## config.mk

```make
export PLATFORM = asap7
export DESIGN_NAME = bs_gnrtr_n_rbtr_mm
export DESIGN_NICKNAME = d
export VERILOG_FILES = /design/src/rtl/bs_gnrtr_n_rbtr_mm.sv
export SDC_FILE = /design/constraint.sdc
export NUM_CORES = 1
export LEC_CHECK = 0
export BUFFER_PORTS_ARGS = -buffer_cell BUFx2_ASAP7_75t_R
export CAP_MARGIN = 10
export CORE_MARGIN = 1
export CORE_UTILIZATION = 45
export CORNER = BC
export DETAILED_ROUTE_END_ITERATION = 7
export PLACE_DENSITY = 0.79
export SKIP_LAST_GASP = 1
export SYNTH_ARGS = -nofsm -noshare
export SYNTH_HDL_FRONTEND = slang
export SYNTH_SLANG_ARGS = --single-unit
```

## constraint.sdc

```tcl
# times in ps, capacitances in fF
create_clock -name clk -period 205 [get_ports clk]
set_input_delay 41 -clock clk [delete_from_list [all_inputs] [get_ports clk]]
set_output_delay 41 -clock clk [all_outputs]
set_load 2 [all_outputs]
```

## src/rtl/bs_gnrtr_n_rbtr_mm.sv

```systemverilog
`default_nettype none
// ============================================================================
// Module   : bs_gnrtr_n_rbtr_mm
// Purpose  : Bus generator and arbiter. `drvrs` packet-FIFO drivers share
//            one delivery bus. Each transfer takes three cycles:
//            IDLE (arbitrate) -> POP (read head) -> PUSH (deliver).
//            The arbitration mode can be changed at run time:
//            round-robin or fixed priority.
//            A packet's destination is either one driver, a broadcast to
//            every driver except the source, or an invalid ID. Invalid
//            packets are dropped.
// Ports    : clk      - rising-edge clock
//            reset    - asynchronous active-low reset
//            pndng    - per-driver FIFO non-empty flags
//            D_pop    - per-driver head packets, lane i = driver i
//            pop      - one-cycle pop strobe to the granted driver
//            push     - one-cycle push strobe(s) to the receivers
//            D_push   - shared delivery data (qualify it with push)
//            arb_mode - 0 = round-robin, 1 = fixed priority (lowest wins)
//            busy     - high while a transfer is in flight
//            pkt_cnt  - delivered packets, saturating
//            drop_cnt - dropped packets, saturating
// Revision : 1.0 - initial release
// ============================================================================
module bs_gnrtr_n_rbtr_mm #(
  parameter int         pckg_sz   = 16,
  parameter int         drvrs     = 8,
  parameter logic [7:0] broadcast = 8'hFF,
  parameter int         cnt_w     = 16
) (
  input  logic                     clk,
  input  logic                     reset,
  input  logic [drvrs-1:0]         pndng,
  input  logic [drvrs*pckg_sz-1:0] D_pop,
  output logic [drvrs-1:0]         pop,
  output logic [drvrs-1:0]         push,
  output logic [pckg_sz-1:0]       D_push,
  input  logic                     arb_mode,
  output logic                     busy,
  output logic [cnt_w-1:0]         pkt_cnt,
  output logic [cnt_w-1:0]         drop_cnt
);

  localparam int idx_w = (drvrs > 1) ? $clog2(drvrs) : 1;

  typedef enum logic [1:0] {
    IDLE = 2'd0,
    POP  = 2'd1,
    PUSH = 2'd2
  } state_t;

  state_t             state, state_nxt;
  logic [idx_w-1:0]   grant, rr_ptr;
  logic [idx_w-1:0]   rr_win, fp_win, winner;
  logic [drvrs-1:0]   above_ptr, masked;
  logic [pckg_sz-1:0] data, lane;
  logic [7:0]         dest;
  logic               is_uni, is_bc;

  function automatic logic [idx_w-1:0] lowest_set(input logic [drvrs-1:0] v);
    lowest_set = '0;
    for (int i = drvrs - 1; i >= 0; i--) begin
      if (v[i]) lowest_set = idx_w'(i);
    end
  endfunction

  // Round-robin: the first requester strictly above the pointer wins.
  // If there is none, the scan wraps and the lowest requester wins.
  always_comb begin
    above_ptr = '0;
    for (int i = 0; i < drvrs; i++) begin
      above_ptr[i] = (idx_w'(i) > rr_ptr);
    end
    masked = pndng & above_ptr;
    rr_win = (|masked) ? lowest_set(masked) : lowest_set(pndng);
    fp_win = lowest_set(pndng);
    winner = arb_mode ? fp_win : rr_win;
  end

  // Select the granted driver's head lane. A constant-index mux is used
  // here instead of a variable part-select.
  always_comb begin
    lane = '0;
    for (int i = 0; i < drvrs; i++) begin
      if (grant == idx_w'(i)) lane = D_pop[i*pckg_sz +: pckg_sz];
    end
  end

  assign dest   = data[pckg_sz-1 -: 8];
  assign is_uni = (dest < 8'(drvrs));
  assign is_bc  = !is_uni && (dest == broadcast);
  assign D_push = data;
  assign busy   = (state != IDLE);

  always_ff @(posedge clk or negedge reset) begin
    if (!reset) state <= IDLE;
    else        state <= state_nxt;
  end

  always_comb begin
    state_nxt = state;
    pop       = '0;
    push      = '0;
    case (state)
      IDLE: if (|pndng) state_nxt = POP;
      POP: begin
        for (int i = 0; i < drvrs; i++) pop[i] = (grant == idx_w'(i));
        state_nxt = PUSH;
      end
      PUSH: begin
        for (int i = 0; i < drvrs; i++) begin
          if (is_uni)     push[i] = (dest == 8'(i));
          else if (is_bc) push[i] = (grant != idx_w'(i));
        end
        state_nxt = IDLE;
      end
      default: state_nxt = IDLE;
    endcase
  end

  always_ff @(posedge clk or negedge reset) begin
    if (!reset) begin
      grant    <= '0;
      rr_ptr   <= idx_w'(drvrs - 1);
      data     <= '0;
      pkt_cnt  <= '0;
      drop_cnt <= '0;
    end else begin
      case (state)
        IDLE: if (|pndng) grant <= winner;
        POP:  data <= lane;
        PUSH: begin
          // The pointer moves in both modes, so switching to round-robin
          // continues fairly from the last served driver.
          rr_ptr <= grant;
          if (is_uni || is_bc) begin
            if (pkt_cnt != '1) pkt_cnt <= pkt_cnt + 1'b1;
          end else begin
            if (drop_cnt != '1) drop_cnt <= drop_cnt + 1'b1;
          end
        end
        default: ;
      endcase
    end
  end

endmodule
`default_nettype wire

```

## asap7_excerpts/config.mk

```make
# Excerpt of asap7/config.mk
# The design's config.mk overrides what is set with ?=.
export DONT_USE_CELLS          = *x1p*_ASAP7* *xp*_ASAP7*
export DONT_USE_CELLS          += SDF* ICG*
export MIN_ROUTING_LAYER       ?= M2
export MIN_CLK_ROUTING_LAYER   ?= M4
export MAX_ROUTING_LAYER       ?= M7
```

## asap7_excerpts/tech.lef

```lef
# Excerpt of asap7/lef/asap7_tech_1x_201209.lef
LAYER M1
  TYPE ROUTING ;
  DIRECTION VERTICAL ;
  PITCH 0.036 ;
  WIDTH 0.018 ;
END M1
LAYER M2
  TYPE ROUTING ;
  DIRECTION HORIZONTAL ;
  WIDTH 0.018 ;
  PITCH 0.045 0.036 ;
END M2
LAYER M3
  TYPE ROUTING ;
  DIRECTION VERTICAL ;
  PITCH 0.036 ;
  WIDTH 0.018 ;
END M3
LAYER M4
  TYPE ROUTING ;
  DIRECTION HORIZONTAL ;
  PITCH 0.048 ;
  WIDTH 0.024 ;
END M4
LAYER M5
  TYPE ROUTING ;
  DIRECTION VERTICAL ;
  PITCH 0.048 ;
  WIDTH 0.024 ;
END M5
LAYER M6
  TYPE ROUTING ;
  DIRECTION HORIZONTAL ;
  PITCH 0.064 ;
  WIDTH 0.032 ;
END M6
LAYER M7
  TYPE ROUTING ;
  DIRECTION VERTICAL ;
  PITCH 0.064 ;
  WIDTH 0.032 ;
  TYPE ROUTING ;
  DIRECTION VERTICAL ;
END M7
# Excerpt of asap7/lef/asap7sc7p5t_28_R_1x_220121a.lef
SITE asap7sc7p5t
  CLASS CORE ;
  SIZE 0.054 BY 0.270 ;
END asap7sc7p5t
```

## asap7_excerpts/setRC.tcl

```tcl
# Excerpt of asap7/setRC.tcl
# kohm/um and fF/um, for estimates until the routed wires are extracted.
set_layer_rc -layer M2 -resistance 4.62311E-02 -capacitance 1.84542E-01
set_layer_rc -layer M3 -resistance 3.63251E-02 -capacitance 1.53955E-01
set_layer_rc -layer M4 -resistance 2.03083E-02 -capacitance 1.89434E-01
set_layer_rc -layer M5 -resistance 1.93005E-02 -capacitance 1.71593E-01
set_layer_rc -layer M6 -resistance 1.18619E-02 -capacitance 1.76146E-01
set_layer_rc -layer M7 -resistance 1.25311E-02 -capacitance 1.47030E-01
set_wire_rc -signal -resistance 3.23151E-02 -capacitance 1.73323E-01
set_wire_rc -clock -resistance 5.13971E-02 -capacitance 1.44549E-01
```

## asap7_excerpts/cells.lib

```liberty
/* Excerpt of the cell library that the flow read, with its values unchanged. Cells: for some kinds
   of gate, the type with the most total area after synthesis of run 1. It also covers part of the
   worst setup path after layout of run 1. Some of that path's arcs have their delay table, with
   only the index points near the path's slews and loads. Where several tables fit an arc's edges,
   the slowest sets its delay; tables that set no delay on this path are left out. All files have
   the units and conditions of the first. Everything else is left out. */
/* asap7/lib/NLDM/asap7sc7p5t_AO_RVT_FF_nldm_211120.lib.gz */
library (asap7sc7p5t_AO_RVT_FF_nldm_211120) {
  delay_model : table_lookup;
  capacitive_load_unit (1,ff);
  leakage_power_unit : "1pW";
  time_unit : "1ps";
  voltage_unit : "1V";
  input_threshold_pct_fall : 50;
  input_threshold_pct_rise : 50;
  nom_temperature : 0;
  nom_voltage : 0.77;
  output_threshold_pct_fall : 50;
  output_threshold_pct_rise : 50;
  slew_lower_threshold_pct_fall : 10;
  slew_lower_threshold_pct_rise : 10;
  slew_upper_threshold_pct_fall : 90;
  slew_upper_threshold_pct_rise : 90;
  operating_conditions (PVT_0P77V_0C) {
    process : 1;
    temperature : 0;
    voltage : 0.77;
  }
  lu_table_template (delay_template_7x7_x1) {
    variable_1 : input_net_transition;
    variable_2 : total_output_net_capacitance;
  }
  cell (AO22x1_ASAP7_75t_R) {
    area : 0.13122;
    leakage_power () {
      value : 71.8776;
    }
    pin (Y) {
      direction : output;
      function : "(A1 * A2) + (B1 * B2)";
    }
    pin (A1) {
      direction : input;
      capacitance : 0.415121;
      rise_capacitance : 0.415121;
      fall_capacitance : 0.414887;
    }
    pin (A2) {
      direction : input;
      capacitance : 0.451093;
      rise_capacitance : 0.445555;
      fall_capacitance : 0.451093;
    }
    pin (B1) {
      direction : input;
      capacitance : 0.439486;
      rise_capacitance : 0.439486;
      fall_capacitance : 0.434294;
    }
    pin (B2) {
      direction : input;
      capacitance : 0.466129;
      rise_capacitance : 0.466129;
      fall_capacitance : 0.465552;
    }
  }
  cell (AO32x1_ASAP7_75t_R) {
    area : 0.11664;
    pin (Y) {
      direction : output;
      function : "(A1 * A2 * A3) + (B1 * B2)";
      timing () {
        related_pin : "A3";
        timing_sense : positive_unate;
        timing_type : combinational;
        when : "(A1 * A2 * B1 * !B2)";
        cell_fall (delay_template_7x7_x1) {
          index_1 ("5, 10, 20");
          index_2 ("0.72, 1.44");
          values ( \
            "21.8081, 24.2785", \
            "22.9858, 25.4616", \
            "25.3954, 27.8719" \
          );
        }
      }
    }
    pin (A1) {
      direction : input;
      capacitance : 0.555933;
      rise_capacitance : 0.551033;
      fall_capacitance : 0.555933;
    }
    pin (A2) {
      direction : input;
      capacitance : 0.469737;
      rise_capacitance : 0.469737;
      fall_capacitance : 0.466388;
    }
    pin (A3) {
      direction : input;
      capacitance : 0.517448;
      rise_capacitance : 0.517448;
      fall_capacitance : 0.513832;
    }
    pin (B1) {
      direction : input;
      capacitance : 0.485909;
      rise_capacitance : 0.485159;
      fall_capacitance : 0.485909;
    }
    pin (B2) {
      direction : input;
      capacitance : 0.443089;
      rise_capacitance : 0.443089;
      fall_capacitance : 0.437955;
    }
  }
}
/* asap7/lib/NLDM/asap7sc7p5t_INVBUF_RVT_FF_nldm_220122.lib.gz */
library (asap7sc7p5t_INVBUF_RVT_FF_nldm_211120) {
  lu_table_template (delay_template_7x7_x1) {
    variable_1 : input_net_transition;
    variable_2 : total_output_net_capacitance;
  }
  cell (BUFx2_ASAP7_75t_R) {
    area : 0.0729;
    pin (Y) {
      direction : output;
      function : "A";
      timing () {
        related_pin : "A";
        timing_sense : positive_unate;
        timing_type : combinational;
        cell_fall (delay_template_7x7_x1) {
          index_1 ("5, 10");
          index_2 ("1.44, 2.88, 5.76");
          values ( \
            "13.3951, 15.6055, 19.421", \
            "15.033, 17.2451, 21.0313" \
          );
        }
      }
    }
    pin (A) {
      direction : input;
      capacitance : 0.577042;
      rise_capacitance : 0.577042;
      fall_capacitance : 0.576706;
    }
  }
}
/* asap7/lib/NLDM/asap7sc7p5t_SIMPLE_RVT_FF_nldm_211120.lib.gz */
library (asap7sc7p5t_SIMPLE_RVT_FF_nldm_250407) {
  lu_table_template (delay_template_7x7) {
    variable_1 : input_net_transition;
    variable_2 : total_output_net_capacitance;
  }
  cell (AND2x2_ASAP7_75t_R) {
    area : 0.08748;
    cell_leakage_power : 91.3895;
    leakage_power () {
      value : 91.3895;
    }
    pin (Y) {
      direction : output;
      function : "(A * B)";
      timing () {
        related_pin : "B";
        timing_sense : positive_unate;
        timing_type : combinational;
        cell_fall (delay_template_7x7) {
          index_1 ("5, 10, 20");
          index_2 ("1.44, 2.88");
          values ( \
            "13.9294, 16.1726", \
            "15.5715, 17.8149", \
            "18.7696, 20.9977" \
          );
        }
      }
    }
    pin (A) {
      direction : input;
      capacitance : 0.565527;
      rise_capacitance : 0.565527;
      fall_capacitance : 0.554236;
    }
    pin (B) {
      direction : input;
      capacitance : 0.577011;
      rise_capacitance : 0.576139;
      fall_capacitance : 0.577011;
    }
  }
  cell (NAND3x1_ASAP7_75t_R) {
    area : 0.16038;
    pin (Y) {
      direction : output;
      function : "(!A) + (!B) + (!C)";
      timing () {
        related_pin : "B";
        timing_sense : negative_unate;
        timing_type : combinational;
        cell_rise (delay_template_7x7) {
          index_1 ("5, 10");
          index_2 ("1.44, 2.88");
          values ( \
            "11.3301, 15.2673", \
            "12.8956, 16.8746" \
          );
        }
      }
    }
    pin (A) {
      direction : input;
      capacitance : 1.42068;
      rise_capacitance : 1.41627;
      fall_capacitance : 1.42068;
    }
    pin (B) {
      direction : input;
      capacitance : 1.38196;
      rise_capacitance : 1.38196;
      fall_capacitance : 1.33708;
    }
    pin (C) {
      direction : input;
      capacitance : 1.33341;
      rise_capacitance : 1.33341;
      fall_capacitance : 1.28371;
    }
  }
  cell (NOR2x1_ASAP7_75t_R) {
    area : 0.08748;
    pin (Y) {
      direction : output;
      function : "(!A * !B)";
      timing () {
        related_pin : "B";
        timing_sense : negative_unate;
        timing_type : combinational;
        cell_fall (delay_template_7x7) {
          index_1 ("20, 40");
          index_2 ("0.72, 1.44, 2.88");
          values ( \
            "8.81029, 11.4265, 15.6103", \
            "11.1162, 14.5169, 20.0074" \
          );
        }
      }
    }
    pin (A) {
      direction : input;
      capacitance : 1.08944;
      rise_capacitance : 1.05275;
      fall_capacitance : 1.08944;
    }
    pin (B) {
      direction : input;
      capacitance : 1.10419;
      rise_capacitance : 1.10419;
      fall_capacitance : 1.10223;
    }
  }
}
/* asap7/lib/NLDM/asap7sc7p5t_SEQ_RVT_FF_nldm_220123.lib */
library (asap7sc7p5t_SEQ_RVT_FF_nldm_220123) {
  lu_table_template (delay_template_7x7) {
    variable_1 : input_net_transition;
    variable_2 : total_output_net_capacitance;
  }
  cell (DFFASRHQNx1_ASAP7_75t_R) {
    area : 0.37908;
    leakage_power () {
      value : 190.671;
    }
    pin (QN) {
      direction : output;
      function : "IQN";
      timing () {
        related_pin : "CLK";
        timing_sense : non_unate;
        timing_type : rising_edge;
        cell_fall (delay_template_7x7) {
          index_1 ("20, 40");
          index_2 ("1.44, 2.88");
          values ( \
            "44.7739, 51.0991", \
            "48.9207, 55.2367" \
          );
        }
      }
    }
    pin (CLK) {
      direction : input;
      capacitance : 0.503152;
      rise_capacitance : 0.503152;
      fall_capacitance : 0.502958;
    }
    pin (D) {
      direction : input;
      capacitance : 0.623429;
      rise_capacitance : 0.623429;
      fall_capacitance : 0.620511;
    }
    pin (RESETN) {
      direction : input;
      capacitance : 0.802909;
      rise_capacitance : 0.802909;
      fall_capacitance : 0.800303;
    }
    pin (SETN) {
      direction : input;
      capacitance : 1.16446;
      rise_capacitance : 1.16211;
      fall_capacitance : 1.16446;
    }
    ff (IQN,IQNN) {
      clear : "!SETN";
      clocked_on : "CLK";
      next_state : "!D";
      preset : "!RESETN";
    }
  }
}
```

**Cells and area after synthesis of run 1, for the excerpt's cell types**

Cells by type:

| cell | count | area of all instances (um^2) |
|---|---|---|
| DFFASRHQNx1 | 56 | 21.228 |
| AO22x1 | 26 | 3.412 |
| AND2x2 | 36 | 3.149 |
| AO32x1 | 15 | 1.750 |
| BUFx2 | 21 | 1.531 |
| NOR2x1 | 15 | 1.312 |
| NAND3x1 | 2 | 0.321 |
| types not in the excerpt (29) | 282 | 28.183 |
| total | 453 | 60.886 |

**Worst setup path after layout of run 1, arc by arc**

With extracted wires. A load is pins plus wire; the timer also models wire resistance, so a delay can differ from the table's value at that load.

- Kind: flip-flop to output port
- Launch clock arrival: 44.0 ps

Arcs:

| cell | pins | transitions | wire delay to the input (ps) | input slew (ps) | fanout | load capacitance (fF) | arc delay (ps) | output arrival (ps) |
|---|---|---|---|---|---|---|---|---|
| DFFASRHQNx1 | CLK -> QN | rise -> fall | 0.0 | 23.8 | 2 | 1.48 | 45.7 | 89.7 |
| BUFx3 | A -> Y | fall -> fall | 0.1 | 19.3 | 2 | 2.14 | 17.4 | 107.2 |
| NAND3x1 | B -> Y | fall -> rise | 0.1 | 7.3 | 2 | 1.95 | 13.4 | 120.7 |
| NOR2x1 | B -> Y | rise -> fall | 0.2 | 24.4 | 3 | 2.14 | 14.2 | 135.1 |
| AND2x2 | B -> Y | fall -> fall | 0.2 | 17.0 | 4 | 2.61 | 19.5 | 154.8 |
| AO32x1 | A3 -> Y | fall -> fall | 0.1 | 10.2 | 1 | 0.93 | 23.7 | 178.7 |
| AND2x2 | B -> Y | fall -> fall | 0.1 | 9.7 | 1 | 1.19 | 15.0 | 193.8 |
| BUFx2 | A -> Y | fall -> fall | 0.2 | 6.7 | 1 | 2.53 | 15.5 | 209.5 |

- Arrival: 209.8 ps
- Required time: 164.0 ps
- Slack: -45.8 ps

==> impl_results.md, run 1 <==
- Core Rows: 42
- I/O Pins: 204
- Setup crit end kind: output pin
- Commonest non-fill, non-tap cells in the layout: BUFx2 (188), BUFx3 (71), INVx1 (66), DFFASRHQNx1 (56), TIEHIx1 (56)
- Core ar.: 131 um2
- Share of post-route cells with drive strength above 1: 0.531
- Post-Layout Cell Count: 866
- Skew-Pair Late Insertion Delay: 45 ps
- Outcome: finished with violations
- # diodes: 0
- Total global routing overflow: 0
- # H-tree levels: 2
- Final count of negative-setup-slack endpoints: 25
- Seq/Total Area, Yosys: 0.349
- Net Sw Frac: 0.413
- GRT busiest layer: M2
- Antenna viol nets, final: 0
- GRT Total Usage: 0.123
- R2R setup slack: -11 ps
- Worst Tran Pin Value: 72.2 ps
- Die area: 186 um2
- Mapped Area: 60.9 um2
- Final HPWL DP: 1.50 mm
- P_leak: 53.0 nW
- First-pass GRT wire length: 2.89 mm
- Main synth FF type: DFFASRHQNx1
- Worst r2r path cells: 9
- Reg power frac: 0.209
- Final min period: 251 ps
- Worst slew margin: 0.774
- Port Buffers: 203
- Syn Inst Count: 453
- Initial Utilization: 0.465
- Fin Clk Skew: 3.47 ps
- Crit-path max FO: 4
- Critical path class: register to output pin
- TritonCTS buffer count: 5
- Vias in the first global route: 5854
- Die height: 13.6 um
- Clk pin slew, worst setup/hold paths: 24 ps
- Flip-flop and latch count after synthesis: 56
- Commonest non-fill, non-tap cell in the layout: BUFx2
- Comb pwr share: 0.712
- R2R Path Start: grant[2]
- Synth top area share: 0.349
- Post-synth cell types: 36
- RSZ-0062 raised after global routing: yes
- M3 Usage GRT: 0.244
- CP Launch Type: register
- HP Class: primary input to asynchronous set/reset pin
- Top cells by area, synth: DFFASRHQNx1 (35%), AO22x1 (5.6%), AND2x2 (5.2%)
- Final #Nets: 921
- Vias post-DR: 6035
- Area Growth Syn to Fin: 49.6%
- CTS tree: built
- Internal: 1.69 mW
- GR Layer Usage M4: 0.0575
- Clock root buffer: BUFx4
- P_sw: 1.19 mW
- Iter 0 DRT Violations: 144
- Placed Cells: 826
- TritonRoute pass-1 iters: 4
- Drt drc: 0
- Number of vias per cell: 6.97
- PD cells: 31600 nW/um2
- Clock sink total: 56
- Synth async-reset ratio: 1.00
- Final Hold Fails: 0
- Setup WS post-layout: -45.8 ps
- Die X: 13.6 um
- Ys Warns: 1
- Syn_area_per_cell: 0.134 um2
- Maximum clock frequency: 3990 MHz
- Worst EP required: 164 ps
- Max rail drop VDD: 9210 uV
- WL final: 1.91 mm
- CTS Buffer Depth: 2
- Slew Viols, Final: 0
- Grt M2 use: 0.264
- Placement Setup Slack: -1.92 ps
- Largest net degree at the start of global routing: 23
- Reg-to-Reg End: D_push[7]
- Final period util: 1.22
- Drt wl/cell: 2.21 um
- Gpl congestion: 0.626
- Failing checks: negative setup slack
- Clock Power Share: 0.079
- Dominant cell type by area after synthesis: DFFASRHQNx1
- Arr. time, crit path: 210 ps
- Util after Layout: 0.695
- Max_cap viols: 0
==> through the flow <==
step	hold WS [ps]	instance area, um2	TNS, ps	power [mW]
6_report	1.20	91.1	-564	2.88
3_5_place_dp	38.6	83.9	-3.14	2.34
2_1_floorplan	15.2	63.5	-39.5	1.85
3_3_place_gp	38.5	83.9	0	2.32
4_1_cts	3.05	89.1	-555	2.75
5_1_grt	1.47	91.1	-664	2.97
==> Yosys cell counts, types with 5 or more instances <==
library cell / count
OA21x2: 12
DFFASRHQNx1: 56
AO21x1: 33
AOI21x1: 6
OR3x1: 22
AND2x2: 36
OA211x2: 5
AOI22x1: 6
OR4x1: 22
BUFx2: 21
NAND2x1: 10
AO222x2: 14
INVx1: 70
AO32x1: 15
AND3x1: 12
NOR2x1: 15
XNOR2x2: 19
OAI21x1: 5
OR5x1: 7
AOI211x1: 7
AO22x1: 26
XNOR2x1: 5
==> cell type report <==
cell class,instances,area [um2]
Clock buffer,6,0.744
Multi-Input combinational cell,303,36.4
Tap cell,84,2.45
Clock inverter,1,0.0875
Sequential cell,56,21.2
Tie cell,56,2.45
Inverter,70,3.13
Timing Repair Buffer,290,24.6
Fill cell,636,40.0
==> per-layer routing <==
layer  wire length, um  vias to the layer above
M1                   -                     2242
M2                 571                     3098
M3                 897                      579
M4                 330                      116
M5                 113                        0
M6                   0                        0
M7                   0                        -
==> power groups by stage <==
stage	clock, mW	sequential [mW]	combinational, mW
after CTS	0.226	0.601	1.92
after global placement	0	0.614	1.71
after detailed placement	0	0.616	1.73
after global routing	0.238	0.609	2.12
after floorplan	0	0.616	1.23
final	0.227	0.602	2.05
==> worst max-delay path by stage <==
stage | endpoint | start
floorplan | pkt_cnt[1] | pkt_cnt[0]
global placement | pkt_cnt[6] | D_push[13]
detailed placement | pkt_cnt[3] | pkt_cnt[2]
CTS | push[1] | D_push[11]
global route | push[1] | D_push[12]
finish | push[1] | D_push[12]
==> logic make-up after synthesis <==
kind of cell,synth area share
AOI/OAI and AO/OA,0.295
xor gates and xnor gates,0.0644
buffers and inverters,0.0831
DFF,0.349
other,0.000718
and+or+nand+nor,0.208
==> state kept, by name, indices dropped and copies added, names as in the netlist <==
name,count
state,2
pkt_cnt,16
D_push,16
rr_ptr,3
grant,3
drop_cnt,16
==> critical path: stages (launching register included) <==
cell and delay, ps:
DFFASRHQNx1 46, BUFx3 17, NAND3x1 13, NOR2x1 14, AND2x2 20, AO32x1 24
AND2x2 15, BUFx2 15
==> timing repair <==
action                     CTS  global route
cloned                       0             3
resized for setup           63            26
setup buffers               21            15
pin swaps                    6            14
hold endpoints to repair     0             0
setup endpoints to repair   19            39
hold buffers                 0             0
(Power assumes the default switching activity.)
==> run 2, diff against run 1 <==
--- a/config.mk
+++ b/config.mk
@@ -5,13 +5,14 @@
 export SDC_FILE = /design/constraint.sdc
 export NUM_CORES = 1
 export LEC_CHECK = 0
+export ABC_AREA = 1
 export BUFFER_PORTS_ARGS = -buffer_cell BUFx2_ASAP7_75t_R
-export CAP_MARGIN = 10
 export CORE_MARGIN = 1
-export CORE_UTILIZATION = 45
+export CORE_UTILIZATION = 47
 export CORNER = BC
 export DETAILED_ROUTE_END_ITERATION = 7
-export PLACE_DENSITY = 0.79
+export PLACE_DENSITY = 0.8
+export RECOVER_POWER = 25
 export SKIP_LAST_GASP = 1
 export SYNTH_ARGS = -nofsm -noshare
 export SYNTH_HDL_FRONTEND = slang
==> run 2 against run 1 <==
  * The run still ends with negative setup slack unresolved
  * Global-route usage shrank 0.52 points
  * Synthesized cell count grew 19%
  * Final area grew 9.0%
  * Clock power grew 22%
  * Largest power group unchanged
==> impl_results.md, run 2 <==
- Antenna viol nets, final: 0 (unchanged)
- Clock root buffer: BUFx4
- Slew Viols, Final: 0 (unchanged)
- Register area: 21.2 um2 (unchanged)
- Clock sink total: 56 (unchanged)
- Dominant cell type by area after synthesis: DFFASRHQNx1
- Critical path class: register to output pin
- Final period util: 1.22 (-0.00164)
- M3 wire length: 942 um (+5.0%)
- Total power draw: 2.85 mW (-1.0%)
- Drt drc: 0 (unchanged)
- Crit-path max FO: 4 (unchanged)
- Max rail drop VDD: 8830 uV (-4.0%)
- Vias in the first global route: 6343 (+8.4%)
- Final min period: 250 ps (-0.337 ps)
- CP Launch Type: register
- R2R Path Start: D_push[11]
- Comb pwr share: 0.684 (-0.028)
- Setup crit end kind: output pin
- Post-Layout Cell Count: 960 (+11%)
- Syn Inst Count: 541 (+19%)
- Reg power frac: 0.218 (+0.009)
- CTS tree: built
- Reg-to-Reg End: drop_cnt[0]
- Fill cell total of the finished layout: 748 (+18%)
- WL final: 1.94 mm (+1.3%)
- Top cells by area, synth: DFFASRHQNx1 (31%), NAND2x1 (12%), AOI22x1 (5.9%)
- Die X: 14.1 um (+3.5%)
- Number of vias per cell: 6.58 (-5.6%)
- Arr. time, crit path: 209 ps (about the same)
- Main synth FF type: DFFASRHQNx1
- Flip-flop and latch count after synthesis: 56 (unchanged)
- Worst hold slack: 3.41 ps (+2.21 ps)
- Max_cap viols: 0 (unchanged)
- Synth top area share: 0.308 (-0.0409)
- Gpl congestion: 0.584 (-6.6%)
- Share of post-route cells with drive strength above 1: 0.464 (-0.0662)
- Final HPWL DP: 1.55 mm (+3.2%)
- TritonCTS buffer count: 5 (unchanged)
- Fin Clk Skew: 3.44 ps (-0.0235 ps)
- # diodes: 0 (unchanged)
- Syn_area_per_cell: 0.128 um2 (-5.1%)
- Net Sw Frac: 0.458 (+0.0453)
- Setup WS post-layout: -45.4 ps (+0.337 ps)
- Design Area, Final: 99.3 um2 (+9.0%)
- Cts hold-fix bufs: 0 (unchanged)
- Area Growth Syn to Fin: 43.9%
- Commonest non-fill, non-tap cells in the layout: BUFx2 (192), NAND2x1 (85), BUFx3 (83), INVx1 (71)
- Mapped Area: 69.0 um2 (+13%)
- Final #Nets: 1010 (+9.7%)
- Die height: 14.1 um (+3.5%)
- Clock Power Share: 0.098 (+0.019)
- Port Buffers: 203 (unchanged)
- GRT Total Usage: 0.118 (-0.00517)
- P_sw: 1.31 mW (+9.9%)
- R2R setup slack: -10 ps (about the same)
- Seq/Total Area, Yosys: 0.308 (-0.0409)
- Worst EP required: 164 ps (about the same)
- M4 wire length: 326 um (-1.2%)
- Util after Layout: 0.694 (-0.00109)
- Synth async-reset ratio: 1.00 (unchanged)
- Worst r2r path cells: 8 (-1)
- Initial Utilization: 0.482 (+0.0175)
- Commonest non-fill, non-tap cell in the layout: BUFx2
- Core ar.: 143 um2 (+9.2%)
- Dpl cell area: 92.5 um2 (+10%)
- HP Class: primary input to asynchronous set/reset pin
- Count leader, synth: NAND2x1
- Outcome: finished with violations
- Worst slew margin: 0.676 (-0.0979)
- I/O Pins: 204 (unchanged)
- Skew-Pair Late Insertion Delay: 45 ps (about the same)
- Maximum clock frequency: 3990 MHz (+0.13%)
- Worst Tran Pin Value: 104 ps (+31.3 ps)
- Placed Cells: 917 (+11%)
- P_leak: 59.9 nW (+13%)
- First-pass GRT wire length: 3.00 mm (+3.8%)
- Clk pin slew, worst setup/hold paths: 23 ps (about the same)
- Multi-input logic area: 42.9 um2 (+18%)
- Internal: 1.55 mW (-8.7%)
- Die area: 199 um2 (+7.2%)
- Total global routing overflow: 0 (unchanged)
- TritonRoute pass-1 iters: 4 (unchanged)
- Vias post-DR: 6315 (+4.6%)
- Core Rows: 44 (+4.8%)
- Largest net degree at the start of global routing: 27 (+17%)
- Post-synth cell types: 30 (-17%)
- RSZ-0062 raised after global routing: yes
- CTS Buffer Depth: 2 (unchanged)
- PD cells: 28700 nW/um2 (-9.2%)
- Final Hold Fails: 0 (unchanged)
- # H-tree levels: 2 (unchanged)
- Final count of negative-setup-slack endpoints: 37 (+48%)
- Ys Warns: 1 (unchanged)
- M2 wire length: 585 um (+2.5%)
- Failing checks: negative setup slack
- Post-synth top cells: NAND2x1 (93), INVx1 (77), DFFASRHQNx1 (56)
- Drt wl/cell: 2.02 um (-8.7%)
- Iter 0 DRT Violations: 93 (-35%)
## run 2: cell types whose count changed after synthesis, moves of 19 or more
cell	previous run	this run
OR4x1	22	3
OR3x1	22	1
AO22x1	26	0
NOR2x1	15	37
NAND2x1	10	93
XNOR2x2	19	0
AOI22x1	6	28
OAI21x1	5	28
## run 2: power groups by stage
stage | combinational [mW] | clock [mW] | sequential [mW]
floorplan | 1.31 | 0 | 0.619
global placement | 1.69 | 0 | 0.638
detailed placement | 1.71 | 0 | 0.641
CTS | 1.89 | 0.281 | 0.623
global route | 2.03 | 0.293 | 0.631
finish | 1.95 | 0.278 | 0.622
## run 2: area by class of cell
class | instances | share of cell area
multi-input combinational | 369 | 0.433
timing repair buffer | 301 | 0.253
sequential | 56 | 0.214
inverter | 82 | 0.0386
tap | 88 | 0.0258
tie | 56 | 0.0247
clock buffer | 8 | 0.0116
## run 2: worst max path at each step
stage | from | end | slack [ps]
floorplan | pkt_cnt[1] | pkt_cnt[1] | -38
global placement | D_push[11] | push[6] | -3
detailed placement | D_push[11] | push[4] | -5
CTS | D_push[11] | push[7] | -45
global route | D_push[11] | push[7] | -50
finish | D_push[11] | push[7] | -45
## run 2: critical path: stages (launching register included)
cell and delay [ps]:
DFFASRHQNx1 55, NOR2x1 11, AND4x2 31, BUFx6f 15, AND2x4 13, AO21x1 10, AND2x2 15, BUFx3 13
## run 2: per-layer routing
metal | track usage | share of wire | vias to the layer above
M1 | - | - | 2397
M2 | 0.228 | 0.30 | 3329
M3 | 0.243 | 0.49 | 501
M4 | 0.0737 | 0.17 | 86
M5 | 0.0313 | 0.042 | 2
M6 | 0 | 0 | 0
M7 | 0 | 0 | -
## run 2: repair_timing
| action | CTS | global route |
|---|---|---|
| setup buffers | 16 | 19 |
| gates resized for setup | 43 | 26 |
| cloned | 0 | 2 |
| setup endpoints to repair | 33 | 59 |
| pin swaps | 14 | 9 |
## run 2: cells by family (layout without fill, tap and decap cells)
| kind of cell | count (synthesis) | after routing | synth area share |
|---|---|---|---|
| AO/OA/AOI/OAI | 119 | 119 | 0.225 |
| XOR/XNOR | 17 | 17 | 0.0395 |
| buffers and inverters | 115 | 391 | 0.0913 |
| flip-flops | 56 | 56 | 0.308 |
| other | 1 | 56 | 0.000634 |
| AND/OR/NAND/NOR | 233 | 233 | 0.335 |
## run 2: per-stage QoR
stage	setup WS, ps	setup TNS [ps]
3_3_place_gp	-2.87	-9.10
6_report	-45.4	-536
5_1_grt	-50.1	-803
4_1_cts	-45.3	-516
3_5_place_dp	-5.22	-25.4
2_1_floorplan	-37.5	-732
==> run 3, diff against run 2 <==
--- a/config.mk
+++ b/config.mk
@@ -11,7 +11,7 @@
 export CORE_UTILIZATION = 47
 export CORNER = BC
 export DETAILED_ROUTE_END_ITERATION = 7
-export PLACE_DENSITY = 0.8
+export PLACE_DENSITY_LB_ADDON = 0.2
 export RECOVER_POWER = 25
 export SKIP_LAST_GASP = 1
 export SYNTH_ARGS = -nofsm -noshare
==> run 3 against run 2 <==
  * The flow still finishes with violations (negative setup slack)
  * Clock-buffer cell count unchanged
  * Die area unchanged
  * Final area decreased by 1.4%
  * Via count decreased by 2.3%
==> impl_results.md, run 3 (synthesis results as in run 2) <==
- Outcome: finished with violations
- Failing checks: negative setup slack
- Die height: 14.1 um (unchanged)
- R2R setup slack: -5 ps (+5 ps)
- Fin Clk Skew: 4.51 ps (+1.07 ps)
- Arr. time, crit path: 202 ps (-8 ps)
- Clk pin slew, worst setup/hold paths: 25 ps (+2 ps)
- PD cells: 29200 nW/um2 (+1.7%)
- Drt wl/cell: 1.95 um (-3.2%)
- TritonRoute pass-1 iters: 4 (unchanged)
- Commonest non-fill, non-tap cell in the layout: BUFx2
- M2 wire length: 612 um (+4.6%)
- Final count of negative-setup-slack endpoints: 28 (-24%)
- Die X: 14.1 um (unchanged)
- CTS Buffer Depth: 2 (unchanged)
- Cts hold-fix bufs: 0 (unchanged)
- Die area: 199 um2 (unchanged)
- Largest net degree at the start of global routing: 27 (unchanged)
- Total global routing overflow: 0 (unchanged)
- # H-tree levels: 2 (unchanged)
- Crit-path max FO: 7 (+3)
- Util after Layout: 0.684 (-0.00958)
- Setup crit end kind: output pin
- Clock sink total: 56 (unchanged)
- GRT Total Usage: 0.113 (-0.00450)
- Max_cap viols: 0 (unchanged)
- Final min period: 243 ps (-7.84 ps)
- HP Class: primary input to asynchronous set/reset pin
- Worst r2r path cells: 9 (+1)
- TritonCTS buffer count: 5 (unchanged)
- Share of post-route cells with drive strength above 1: 0.455 (-0.00916)
- Maximum clock frequency: 4120 MHz (+3.2%)
- Final period util: 1.18 (-0.0383)
- Core ar.: 143 um2 (unchanged)
- Initial Utilization: 0.482 (unchanged)
- WL final: 1.85 mm (-4.3%)
- Setup WS post-layout: -37.6 ps (+7.84 ps)
- Drt drc: 0 (unchanged)
- Antenna viol nets, final: 0 (unchanged)
- Worst slew margin: 0.686 (+0.00935)
- M3 wire length: 890 um (-5.5%)
- Post-Layout Cell Count: 949 (-1.1%)
- Worst Tran Pin Value: 101 ps (-2.99 ps)
- Dpl cell area: 92.2 um2 (-0.28%)
- Final #Nets: 999 (-1.1%)
- I/O Pins: 204 (unchanged)
- Number of vias per cell: 6.50 (-1.1%)
- R2R Path Start: D_push[12]
- First-pass GRT wire length: 2.88 mm (-4.0%)
- Final Hold Fails: 0 (unchanged)
- Vias in the first global route: 6073 (-4.3%)
- Reg-to-Reg End: pkt_cnt[9]
- Iter 0 DRT Violations: 90 (-3.2%)
- Port Buffers: 203 (unchanged)
- Gpl congestion: 0.577 (-1.3%)
- Max rail drop VDD: 9750 uV (+10%)
- Design Area, Final: 97.9 um2 (-1.4%)
- Final HPWL DP: 1.51 mm (-2.9%)
- P_leak: 58.0 nW (-3.2%)
- M4 wire length: 257 um (-21%)
- CTS tree: built
- Vias post-DR: 6172 (-2.3%)
- Critical path class: register to output pin
- Clock root buffer: BUFx4
- RSZ-0062 raised after global routing: yes
- CP Launch Type: register
- Worst EP required: 164 ps (about the same)
- # diodes: 0 (unchanged)
- Commonest non-fill, non-tap cells in the layout: BUFx2 (191), NAND2x1 (87), BUFx3 (77), INVx1 (70)
- Slew Viols, Final: 0 (unchanged)
- Placed Cells: 912 (-0.55%)
- Core Rows: 44 (unchanged)
- Skew-Pair Late Insertion Delay: 46 ps (about the same)
- Area Growth Syn to Fin: 41.9%
## run 3: cell types whose count changed in the layout (fill, tap and decap cells not counted), moves of 2 or more
cell / change
NAND2x1: +2
BUFx3: -6
NAND2x2: -2
BUFx6f: -2
BUFx4f: -2
## run 3: timing repair
item | in CTS | in global routing
cloned | 0 | 2
pin swaps | 17 | 9
resized for setup | 32 | 26
setup buffers | 17 | 11
setup endpoints to repair | 28 | 47
## run 3: stage by stage
| stage | power (mW) | TNS [ps] | setup WS, ps | hold slack [ps] |
|---|---|---|---|---|
| after CTS | 2.76 | -416 | -39.2 | 3.32 |
| final | 2.86 | -421 | -37.6 | 2.68 |
| after floorplan | 1.92 | -732 | -37.5 | 15.2 |
| after global placement | 2.34 | -5.74 | -2.23 | 37.1 |
| after global routing | 2.96 | -676 | -43.9 | 1.38 |
| after detailed placement | 2.35 | -22.7 | -3.67 | 37.0 |
## run 3: how the worst max path moves through the flow
stage	startpoint	to	cells past startpoint
final	D_push[14]	push[4]	6
after global routing	D_push[14]	push[5]	6
after CTS	D_push[11]	push[4]	6
after detailed placement	drop_cnt[1]	drop_cnt[5]	9
after global placement	D_push[14]	push[4]	6
after floorplan	pkt_cnt[1]	pkt_cnt[1]	9
## run 3: layout make-up
class                           count  area [um2]
Tap cell                           88        2.57
Multi-Input combinational cell    369        42.7
Timing Repair Buffer              290        24.0
Tie cell                           56        2.45
Fill cell                         759        45.2
Sequential cell                    56        21.2
Clock buffer                        8        1.15
Inverter                           82        3.82
## run 3: metal layers
metal  global-route usage  vias to the layer above  part of all wire
M3                  0.230                      438              0.48
M5                 0.0348                        0             0.051
M6                      0                        0                 0
M1                      -                     2375                 -
M7                      0                        -                 0
M4                 0.0623                       93              0.14
M2                  0.227                     3266              0.33
## run 3: where the power goes
group	internal [mW]	switching [mW]
clock	0.147	0.132
combinational	0.908	1.05
sequential	0.503	0.115
## run 3: worst max-delay path, stage by stage (launching register included)
cell and delay (ps):
DFFASRHQNx1 52, AND5x2 39, NAND2x1 10, INVx2 9
AND3x1 18, OA21x2 16, BUFx3 13
